File: config.mk
export PLATFORM = ihp-sg13g2
export DESIGN_NAME = booth_seq_ctrl
export DESIGN_NICKNAME = d
export VERILOG_FILES = /design/src/rtl/booth_seq_ctrl.sv
export SDC_FILE = /design/constraint.sdc
export NUM_CORES = 1
export LEC_CHECK = 0
export BUFFER_PORTS_ARGS = -buffer_cell sg13g2_buf_2
export CAP_MARGIN = 30
export CORE_AREA = 18 18 81 84
export DETAILED_ROUTE_END_ITERATION = 6
export DIE_AREA = 0 0 99 102
export HOLD_SLACK_MARGIN = 0.1
export PLACE_DENSITY = 0.45
export SLEW_MARGIN = 10
export SYNTH_ARGS = -nofsm -noshare
export SYNTH_HDL_FRONTEND = slang
export SYNTH_SLANG_ARGS = --single-unit
File: constraint.sdc
create_clock -name clk -period 1.95 [get_ports clk]
set_input_delay 0 -clock clk [delete_from_list [all_inputs] [get_ports clk]]
set_output_delay 0 -clock clk [all_outputs]
set_load 0.05 [all_outputs]
File: src/rtl/booth_seq_ctrl.sv
// booth_seq_ctrl: control sequencer for a radix-2 Booth multiply datapath.
// It drives the M/Q/A register enables, selects add or subtract, counts WIDTH
// shift iterations and sequences the product readout (A word, then Q word).
//
// Optional feature macro: BOOTH_CTRL_ZERO_SKIP_EN
//   defined   -> a zero multiplier (q_is_zero in LD_Q) skips straight to readout
//   undefined -> q_is_zero is ignored and every multiply runs WIDTH iterations
//
// Handshake: start is a level request that is only looked at in IDLE. Once a
// run is accepted, busy stays high until DONE has been left, and done pulses
// for exactly one cycle. Any start seen outside IDLE is dropped, not queued.
//
// All outputs are Moore outputs, decoded from the registered state only.
// state_dbg exposes the state register so that checkers can observe it.
module booth_seq_ctrl #(
  parameter int WIDTH = 8
) (
  input  logic       clk,
  input  logic       reset,
  input  logic       start,
  input  logic       q0,
  input  logic       q_m1,
  input  logic       q_is_zero,
  output logic       load_m,
  output logic       load_q,
  output logic       clr_a,
  output logic       load_a,
  output logic       sub_en,
  output logic       shift_r,
  output logic       out_a,
  output logic       out_q,
  output logic       busy,
  output logic       done,
  output logic [3:0] state_dbg
);

  localparam int CNT_W = $clog2(WIDTH) + 1;
  localparam logic [CNT_W-1:0] LAST_ITER = CNT_W'(WIDTH - 1);

  typedef enum logic [3:0] {
    S_IDLE   = 4'd0,
    S_LD_M   = 4'd1,
    S_LD_Q   = 4'd2,
    S_EXAM   = 4'd3,
    S_ADD    = 4'd4,
    S_SUB    = 4'd5,
    S_SHIFT  = 4'd6,
    S_OUT_HI = 4'd7,
    S_OUT_LO = 4'd8,
    S_DONE   = 4'd9
  } state_t;

  state_t           state_q;
  state_t           state_d;
  logic [CNT_W-1:0] cnt_q;
  logic             zero_skip;

`ifdef BOOTH_CTRL_ZERO_SKIP_EN
  // A zero multiplier needs no iterations: A is cleared and Q loads zero.
  assign zero_skip = q_is_zero;
`else
  // Feature disabled: the zero flag is deliberately not consumed.
  logic unused_q_is_zero;
  assign unused_q_is_zero = q_is_zero;
  assign zero_skip        = 1'b0;
`endif

  // State register; reset wins over any state, including mid-iteration.
  always_ff @(posedge clk) begin
    if (reset) begin
      state_q <= S_IDLE;
    end else begin
      state_q <= state_d;
    end
  end

  // Iteration counter: cleared while loading Q, stepped once per shift.
  always_ff @(posedge clk) begin
    if (reset) begin
      cnt_q <= '0;
    end else if (state_q == S_LD_Q) begin
      cnt_q <= '0;
    end else if (state_q == S_SHIFT) begin
      cnt_q <= cnt_q + CNT_W'(1);
    end
  end

  // Next-state and Moore output decode; unknown encodings fall back to IDLE
  // with every output low.
  always_comb begin
    state_d = S_IDLE;
    load_m  = 1'b0;
    load_q  = 1'b0;
    clr_a   = 1'b0;
    load_a  = 1'b0;
    sub_en  = 1'b0;
    shift_r = 1'b0;
    out_a   = 1'b0;
    out_q   = 1'b0;
    busy    = 1'b0;
    done    = 1'b0;
    case (state_q)
      S_IDLE: begin
        state_d = start ? S_LD_M : S_IDLE;
      end
      S_LD_M: begin
        load_m  = 1'b1;
        busy    = 1'b1;
        state_d = S_LD_Q;
      end
      S_LD_Q: begin
        load_q  = 1'b1;
        clr_a   = 1'b1;
        busy    = 1'b1;
        state_d = zero_skip ? S_OUT_HI : S_EXAM;
      end
      S_EXAM: begin
        busy = 1'b1;
        // Booth recoding of the current bit pair {Q0, Q(-1)}.
        case ({q0, q_m1})
          2'b10:   state_d = S_SUB;
          2'b01:   state_d = S_ADD;
          default: state_d = S_SHIFT;
        endcase
      end
      S_ADD: begin
        load_a  = 1'b1;
        busy    = 1'b1;
        state_d = S_SHIFT;
      end
      S_SUB: begin
        load_a  = 1'b1;
        sub_en  = 1'b1;
        busy    = 1'b1;
        state_d = S_SHIFT;
      end
      S_SHIFT: begin
        shift_r = 1'b1;
        busy    = 1'b1;
        // cnt still holds the pre-increment value: LAST_ITER marks shift WIDTH.
        state_d = (cnt_q < LAST_ITER) ? S_EXAM : S_OUT_HI;
      end
      S_OUT_HI: begin
        out_a   = 1'b1;
        busy    = 1'b1;
        state_d = S_OUT_LO;
      end
      S_OUT_LO: begin
        out_q   = 1'b1;
        busy    = 1'b1;
        state_d = S_DONE;
      end
      S_DONE: begin
        done    = 1'b1;
        busy    = 1'b1;
        state_d = S_IDLE;
      end
      default: begin
        state_d = S_IDLE;
      end
    endcase
  end

  assign state_dbg = state_q;

endmodule
======== After elaboration in Yosys (flattened, before gate mapping) ========
Cells that the tools add are included.
word-level totals
  register bits ........................... 8
  bits in latches ......................... 0
  bits in writable memories ............... 0
  bits in read-only memories .............. 0
  output and inout bits ................... 14
  logic and storage cells ................. 32
  memories kept ........................... 0
operators by class
  add/subtract/negate cells ............... 1
  multiply operators ...................... 0
  divide/modulo/power cells ............... 0
  order comparisons ....................... 1
  eq/ne operators ......................... 11
  shift operators ......................... 0
  muxes and demuxes ....................... 13
  bitwise operators ....................... 0
  reduce and logical (&&, ||, !) cells .... 4
operators by type and width
  kind                                                 number
  one-hot mux 4 bit (8 select lines)                   1
  == test 4 x 3 -> 1 bit (second input constant)       4
  two-way mux 1 bit                                    10
  OR reduction 9 bit                                   1
  == test 4 x 2 -> 1 bit (second input constant)       2
  == test 4 bit (second input constant)                2
  adder 4 x 1 -> 4 bit (second input constant)         1
  == test 4 x 1 -> 1 bit (second input constant)       1
  logical NOT 4 bit                                    1
  < comparator 4 x 3 -> 1 bit (second input constant)  1
  one-hot mux 2 bit (2 select lines)                   1
  OR reduction 2 bit                                   2
  two-way mux 3 bit                                    1
  == test 2 x 1 -> 1 bit (second input constant)       1
  == test 2 bit (second input constant)                1

======== Longest topological paths before layout ========
Gate-level depths: netlist of run 1.
  depth after elaboration ................. 3
  gate-level depth with buffers ........... 5
  mapped depth without buffers ............ 4

======== Worst setup path after synthesis of run 1 ========
OpenSTA, ideal clock, no wires.
  path kind ............................... flip-flop to output port
  start point ............................. reg state_q[2], in the netlist state_dbg[2]
  end point ............................... out sub_en
  arrival ................................. 1.454 ns
  required time ........................... 1.950 ns
  path slack .............................. 0.496 ns
  stages on the path, launching flop included .. 5
  cell sequence ........................... dfrbpq_1 > buf_4 > inv_1 > nor3_1 > and2_1
on the way
  longest elaborated chain between the ends .. 2
RTL lines
  element                 line  RTL
  start, declared         53    state_t state_q;
  start signal, assigned  73    state_q <= state_d;
  == test 4 x 3 -> 1 bit  102   case (state_q)
  two-way mux 1 bit       102
  end, declared           28    output logic sub_en,
Every way passes these cells.

======== Worst setup path after layout of run 1 ========
  start point ............................. reg state_q[1], in the netlist state_dbg[1]
  end point ............................... out clr_a
on the way
  longest elaborated chain between the ends .. 2
RTL lines
  element                 line  RTL
  == test 4 x 2 -> 1 bit  102
  two-way mux 1 bit       102
  end, declared           26    output logic clr_a,
Every way passes these cells.

==> flow_summary.toml, run 1 <==
[sta]
worst_slew_pin_slew_ns = 0.275
skew_ns = 0.00287
setup_tns_ns = 0
drv_fanout = 0
period_minus_slack_ns = 1.15
rsz0062_at_grt = "false"
whs_ns = 0.129
maxSlewHeadroom_pct = 89.0
post-route-period-util_pct = 59.2
setup_viol = 0
finalHoldViolCount = 0
max_freq_mhz = 866
slew_violations = 0

[synth]
syn_avg_cell_area_um2 = 15.4
synth_ff_type = "dfrbpq_1"
yosys_register_bits = 8
synth_top_cell_by_area = "dfrbpq_1"
synth_most_common_cell = "dfrbpq_1"
synth.area.top_cells = "dfrbpq_1, xnor2_1, nor4_2"
yosysWarnings = 1
yosysSeqAreaShare_pct = 40.4
synth_top_area_share_pct = 40.4
syn_inst = 63
synth_cell_types = 26
synthTopCellsByCount = "dfrbpq_1, inv_1, nor3_1"
syn_area_um2 = 971

[floorplanning]
die_h_um = 102
die_x_um = 99
taps = 0
coreArea_mm2 = 0.00401
ios = 20
start_util_pct = 24.2
row_count = 17
die_area_mm2 = 0.0101

[min_path]
hold_class = "input pin to register"

[clock_network]
root_buffer = "buf_2"
cts-resized-gates = 0
clockBufferDepth = 2
cts_buffers = 3
clk_pin_slew_ns = 0.05
htreeDepth = 1
cts.sinks = 8
cts_tree = "built"
clk_latency_ns = 0.16

[setup_path]
path_cells = "buf_1, inv_1, nor4_2, buf_2"
cp.arrival_ns = 1.15
end_kind = "primary output"
cp_max_fo = 8
critPathBufInv = 3
cp_slowest_cell = "nor4_2"
critical-path-top-delay-family = "buffers and inverters"
cpPeakStageDelay_ns = 0.29
crit_type = "register to primary output"
cp-start-kind = "register"
crit_required_ns = 1.95

[grt]
track_usage_pct = 2.83
grt-ovfl-total = 0
grt_max_degree = 9
global_route.usage.metal2_pct = 8.27
antenna_found_initial = 0
grtUsagemetal4_pct = 0
grt_pass1_wl_mm = 3.01
use_metal3_pct = 3.53
grt.busiest_layer = "Metal2"
grt_pass1_vias = 492

[power_and_ir_drop]
leakagePower_nw = 179
power_density_mw_per_mm2 = 343
power.total_mw = 0.415
ir_worst_vdd_mv = 0.875

[placed_design]
place.gp.congestion = 0.451
io_buffer_count = 18
dpl.hpwl_mm = 1.50
dp.cells = 87

[final_layout]
diodes = 0
final_cells = 92
final_nets = 100
drive_above_1_share_pct = 28.3
area_delta_synth_final_pct = 24.7
n_fill_cell = 274

[drt]
drc = 0
firstDrtPassIters = 3
vias = 479
wire_per_inst_um = 20.2
viasPerCell = 5.21
first_iter_violations = 32
ant_nets = 0
drt_wl_total_mm = 1.86

[run]
max-cap-violations = 0

[run_status]
outcome = "finished, final reports clean"
registers in the layout, indices dropped and copies added, names as in the netlist:
name / flops
cnt_q: 4
state_dbg: 4
cell type report:
| class | count | area, um2 | share of cell area [%] |
|---|---|---|---|
| Timing Repair Buffer | 24 | 225 | 18.6 |
| Tie cell | 8 | 58.1 | 4.80 |
| Sequential cell | 8 | 392 | 32.4 |
| Multi-Input combinational cell | 42 | 470 | 38.8 |
| Inverter | 7 | 38.1 | 3.15 |
| Clock buffer | 3 | 27.2 | 2.25 |
timing repair:
item                                    in CTS  in global routing
hold buffers                                 2                  0
setup buffers                                0                  0
endpoints found under the setup margin       0                  0
hold endpoints to repair                     6                  0
worst paths after layout:
kind / startpoint / end / slack, ns / cells past startpoint
max: state_dbg[1]$_SDFF_PP0_ / clr_a / 0.80 / 4
min: q_m1 / state_dbg[0]$_SDFF_PP0_ / 0.13 / 4
max reg2reg: state_dbg[0]$_SDFF_PP0_ / state_dbg[2]$_SDFF_PP0_ / 0.95 / 5
min reg2reg: cnt_q[3]$_SDFFE_PP0P_ / cnt_q[3]$_SDFFE_PP0P_ / 0.33 / 2
cell usage in the layout, fill, tap and decap left out, drive strengths merged:
cell type    netlist  routed
nand2              3       3
a21oi              3       3
xnor2              5       5
nand3              2       2
nor3               8       8
tiehi              1       8
o21ai              4       4
dlygate4sd3        0       2
inv                7       7
a22oi              1       1
dfrbpq             8       8
nor4               6       6
a21o               1       1
and3               1       1
or2                1       1
buf                5      25
nor2               3       3
a221oi             1       1
nor2b              1       1
nand3b             1       1
and2               1       1
where the power goes:
part	switching, mW	total [mW]	internal (mW)
sequential	0.00564	0.237	0.231
clock	0.0375	0.0681	0.0305
combinational	0.0779	0.110	0.0321
total	0.121	0.415	0.293
per-layer routing:
layer | part of all wire [%] | wire (um)
Metal2 | 63 | 1170
Metal3 | 34 | 639
Metal4 | 2.4 | 45
Metal5 | 0 | 0
cell families (layout without fill, tap and decap cells):
kind of cell	Yosys count	in the layout	share of synthesized area [%]
AOI/OAI and AO/OA	10	10	10.5
xor gates and xnor gates	5	5	7.48
buffers and inverters	12	34	10.5
DFF	8	8	40.4
other	1	8	0.748
and+or+nand+nor	27	27	30.5
metrics by stage:
step	setup slack (ns)	utilization, %	cell area [um2]
after floorplan	0.496	-	1020
after global placement	0.944	28.7	1150
after detailed placement	0.961	28.7	1150
after CTS	0.779	30.2	1210
after global routing	0.639	30.2	1210
final	0.796	30.2	1210
tightest hold or removal path: stages:
cell     delay (ns)
buf_2          0.06
nor3_1         0.04
o21ai_1        0.09
a21oi_1        0.06
Note: power is estimated with default switching activity, not from simulation.
==> run 2, diff against run 1 <==
==> constraint.sdc (replaced) <==
create_clock -name clk -period 1.2 [get_ports clk]
set_input_delay 0 -clock clk [delete_from_list [all_inputs] [get_ports clk]]
set_output_delay 0 -clock clk [all_outputs]
set_load 0.05 [all_outputs]
==> flow_summary.toml, run 2 (synthesis results as in run 1) <==
[sta]
worst_slew_pin_slew_ns = 0.301
rsz0062_at_grt = "false"
setup_viol = 0
finalWorstSetupSlack_ns = 0.172
drv_fanout = 0
period_minus_slack_ns = 1.03
post-route-period-util_pct = 85.6
finalHoldViolCount = 0
slew_violations = 0
skew_ns = 0.00702
maxSlewHeadroom_pct = 88.0
max_freq_mhz = 973
setup_tns_ns = 0

[clock_network]
cts_tree = "built"
cts_buffers = 3
cts.sinks = 8
root_buffer = "buf_2"
post-cts-setup-buffer-count = 0
htreeDepth = 1
clockBufferDepth = 2
clk_pin_slew_ns = 0.05
clk_latency_ns = 0.16

[setup_path]
cp-start-kind = "register"
cpPeakStageDelay_ns = 0.25
cp_max_fo = 8
cp.arrival_ns = 1.03
critPathBufInv = 3
crit_type = "register to primary output"
end_kind = "primary output"
path_cells = "buf_1, inv_1, nor3_2, and2_1, buf_2"
cp_slowest_cell = "dfrbpq_1"
critical-path-top-delay-family = "buffers and inverters"
crit_required_ns = 1.20

[floorplanning]
die_area_mm2 = 0.0101
coreArea_mm2 = 0.00401
die_h_um = 102
die_x_um = 99
ios = 20
taps = 0
row_count = 17
start_util_pct = 24.2

[drt]
routedLengthmetal2_mm = 1.18
viasPerCell = 5.22
first_iter_violations = 48
wire_per_inst_um = 20.7
ant_nets = 0
routed.top_layer = "Metal4"
drc = 0
firstDrtPassIters = 2
vias = 496
drt_wl_total_mm = 1.97
wl_metal4_um = 20
metal3WireLength_um = 770

[final_layout]
final_nets = 102
final_common_cell = "buf_2"
diodes = 0
layout_common_cells = "buf_2, tiehi, inv_1, buf_1, nor3_1"
final_area_mm2 = 0.00124
drive_above_1_share_pct = 31.6
postLayoutCoreUtil_pct = 31.0
area_delta_synth_final_pct = 28.2

[power_and_ir_drop]
ir_worst_vdd_mv = 2.51
power.total_mw = 0.688
power_density_mw_per_mm2 = 553
leakagePower_nw = 173

[min_path]
hold_class = "input pin to register"

[placed_design]
place_area_mm2 = 0.00118
dpl.hpwl_mm = 1.58
pre_cts_slack_ns = 0.305
io_buffer_count = 18
place.gp.congestion = 0.468

[grt]
track_usage_pct = 2.88
grt_pass1_vias = 493
grt-ovfl-total = 0
grt_max_degree = 9
antenna_found_initial = 0
grt_pass1_wl_mm = 3.18

[run]
max-cap-violations = 0

[run_status]
outcome = "finished, final reports clean"
## run 2: cell types whose count changed in the layout (fill, tap and decap cells not counted), sizes merged
| cell | delta |
|---|---|
| buf | +3 |
## run 2: layout make-up
cell class                      instances  area (um2)
Fill cell                             297        2770
Multi-Input combinational cell         42         477
Sequential cell                         8         397
Timing Repair Buffer                   26         240
Tie cell                                8        58.1
Inverter                                7        38.1
Clock buffer                            4        34.5
## run 2: stage by stage
stage | hold WS [ns] | cells
after floorplan | 0.0527 | 70
after global placement | 0.196 | 89
after detailed placement | 0.195 | 89
after CTS | 0.127 | 95
after global routing | 0.136 | 95
final | 0.120 | 95
## run 2: where the power goes
part,internal [mW],switching [mW]
Sequential,0.377,0.0132
Combinational,0.0521,0.125
Clock,0.0588,0.0621
## run 2: final timing paths
path	startpoint	end	slack, ns	cells after the start
setup / recovery	state_dbg[2]$_SDFF_PP0_	sub_en	0.17	5
hold / removal	q_m1	state_dbg[0]$_SDFF_PP0_	0.12	4
setup reg to reg	state_dbg[0]$_SDFF_PP0_	state_dbg[2]$_SDFF_PP0_	0.29	5
hold reg to reg	cnt_q[3]$_SDFFE_PP0P_	cnt_q[3]$_SDFFE_PP0P_	0.33	2
## run 2: worst register-to-register path, stage delays in order (launching register included)
cell and delay (ns):
dfrbpq_2 0.25, buf_1 0.15, inv_1 0.12, a21o_1 0.14, a22oi_1 0.08, o21ai_1 0.06
## run 2: what timing repair did
item                                   CTS  global route
hold buffers                             2             0
gates resized for setup                  0             0
endpoints found under the hold margin    6             0
## run 2: per-layer routing
metal	track usage, %	up-vias
Metal1	-	278
Metal5	0	-
Metal2	7.90	216
Metal4	0	0
Metal3	4.01	2
==> run 3, diff against run 2 <==
--- a/config.mk
+++ b/config.mk
@@ -7,11 +7,13 @@
 export LEC_CHECK = 0
 export BUFFER_PORTS_ARGS = -buffer_cell sg13g2_buf_2
 export CAP_MARGIN = 30
+export CELL_PAD_IN_SITES_DETAIL_PLACEMENT = 0
+export CELL_PAD_IN_SITES_GLOBAL_PLACEMENT = 2
 export CORE_AREA = 18 18 81 84
 export DETAILED_ROUTE_END_ITERATION = 6
 export DIE_AREA = 0 0 99 102
 export HOLD_SLACK_MARGIN = 0.1
-export PLACE_DENSITY = 0.45
+export PLACE_DENSITY = 0.66
 export SLEW_MARGIN = 10
 export SYNTH_ARGS = -nofsm -noshare
 export SYNTH_HDL_FRONTEND = slang
==> flow_summary.toml, run 3 (synthesis results as in run 1) <==
[drt]
firstDrtPassIters = 3
drc = 0
vias = 465
routedLengthmetal2_mm = 1.20
first_iter_violations = 25
drt_wl_total_mm = 1.87
metal3WireLength_um = 663
wire_per_inst_um = 19.9
wl_metal4_um = 10
ant_nets = 0
viasPerCell = 4.95

[floorplanning]
die_x_um = 99
start_util_pct = 24.2
die_h_um = 102
row_count = 17
coreArea_mm2 = 0.00401
die_area_mm2 = 0.0101
ios = 20
taps = 0

[clock_network]
clk_pin_slew_ns = 0.05
cts_tree = "built"
post-cts-setup-buffer-count = 0
clockBufferDepth = 2
root_buffer = "buf_2"
cts.sinks = 8
htreeDepth = 1
cts_buffers = 3
cts-resized-gates = 0
clk_latency_ns = 0.15

[placed_design]
place.gp.congestion = 0.451
place_area_mm2 = 0.00117
io_buffer_count = 18
dpl.hpwl_mm = 1.55
dp.cells = 88

[final_layout]
final_common_cell = "buf_2"
multi_input_area_um2 = 477
final_area_mm2 = 0.00124
diodes = 0
area_delta_synth_final_pct = 27.7
drive_above_1_share_pct = 33.0
n_fill_cell = 289
layout_common_cells = "buf_2, tiehi, inv_1, nor3_1"
regArea_um2 = 397
final_nets = 101
final_cells = 94

[run]
max-cap-violations = 0

[grt]
grt_pass1_vias = 498
grt_max_degree = 9
track_usage_pct = 2.67
grt-ovfl-total = 0
antenna_found_initial = 0
grt_pass1_wl_mm = 2.91

[setup_path]
cp-start-kind = "register"
crit_required_ns = 1.20
end_kind = "primary output"
crit_type = "register to primary output"
reg2reg_slack_ns = 0.32
cpPeakStageDelay_ns = 0.25
path_cells = "buf_1, inv_1, nor3_2, and2_1, buf_2"
startpoint = "state_dbg[2]$_SDFF_PP0_"
cp_max_fo = 8
rr_startpoint = "state_dbg[2]$_SDFF_PP0_"
cp.arrival_ns = 1.03
critPathBufInv = 3
cp_slowest_cell = "dfrbpq_1"
critical-path-top-delay-family = "buffers and inverters"

[sta]
max_freq_mhz = 971
rsz0062_at_grt = "false"
finalHoldViolCount = 0
maxSlewHeadroom_pct = 88.8
skew_ns = 0.00709
period_minus_slack_ns = 1.03
setup_viol = 0
drv_fanout = 0
setup_tns_ns = 0
post-route-period-util_pct = 85.8
slew_violations = 0
whs_ns = 0.129
worst_slew_pin_slew_ns = 0.282

[run_status]
outcome = "finished, final reports clean"

[min_path]
hp-start = "q_m1"
hold_class = "input pin to register"

[power_and_ir_drop]
power_density_mw_per_mm2 = 552
leakagePower_nw = 175
ir_worst_vdd_mv = 2.53
[run 3: changes by cell type in the layout (fill, tap and decap cells not counted), sizes merged]
cell | previous run | this run
buf | 28 | 27
[run 3: worst paths after layout]
check,to,cells past startpoint
min,state_dbg[0]$_SDFF_PP0_,4
min reg2reg,state_dbg[2]$_SDFF_PP0_,2
max,sub_en,5
max reg2reg,state_dbg[3]$_SDFF_PP0_,4
[run 3: repair_timing]
item | 4_1_cts | 5_1_grt
setup endpoints to repair | 0 | 0
hold buffers | 2 | 0
endpoints found under the hold margin | 6 | 0
[run 3: worst register-to-register path: stages (launching register included)]
cell and delay (ns):
dfrbpq_1 0.24, buf_1 0.16, nor3_1 0.18, nand2_1 0.11, a21oi_1 0.07
[run 3: final cells by class]
cell class / instances / area share (%)
tie: 8 / 4.69
sequential: 8 / 32.1
inverter: 7 / 3.07
multi-input combinational: 42 / 38.5
clock buffer: 4 / 2.78
timing repair buffer: 25 / 18.9
[run 3: layer usage]
metal	vias up	part of all wire, %	global-route usage (%)
Metal1	276	-	-
Metal3	2	35	3.98
Metal2	187	64	7.01
Metal4	0	0.53	0
Metal5	-	0	0
[run 3: power by group]
part           internal, mW  switching [mW]
clock                0.0587          0.0583
combinational        0.0526           0.122
sequential            0.378          0.0134
total                 0.489           0.194
[run 3: metrics by stage]
stage | power [mW] | setup slack (ns) | utilization, %
2_1_floorplan | 0.535 | 0.00830 | -
3_3_place_gp | 0.572 | 0.330 | 29.2
3_5_place_dp | 0.572 | 0.345 | 29.2
4_1_cts | 0.695 | 0.152 | 30.9
5_1_grt | 0.719 | 0.0539 | 30.9
6_report | 0.684 | 0.170 | 30.9
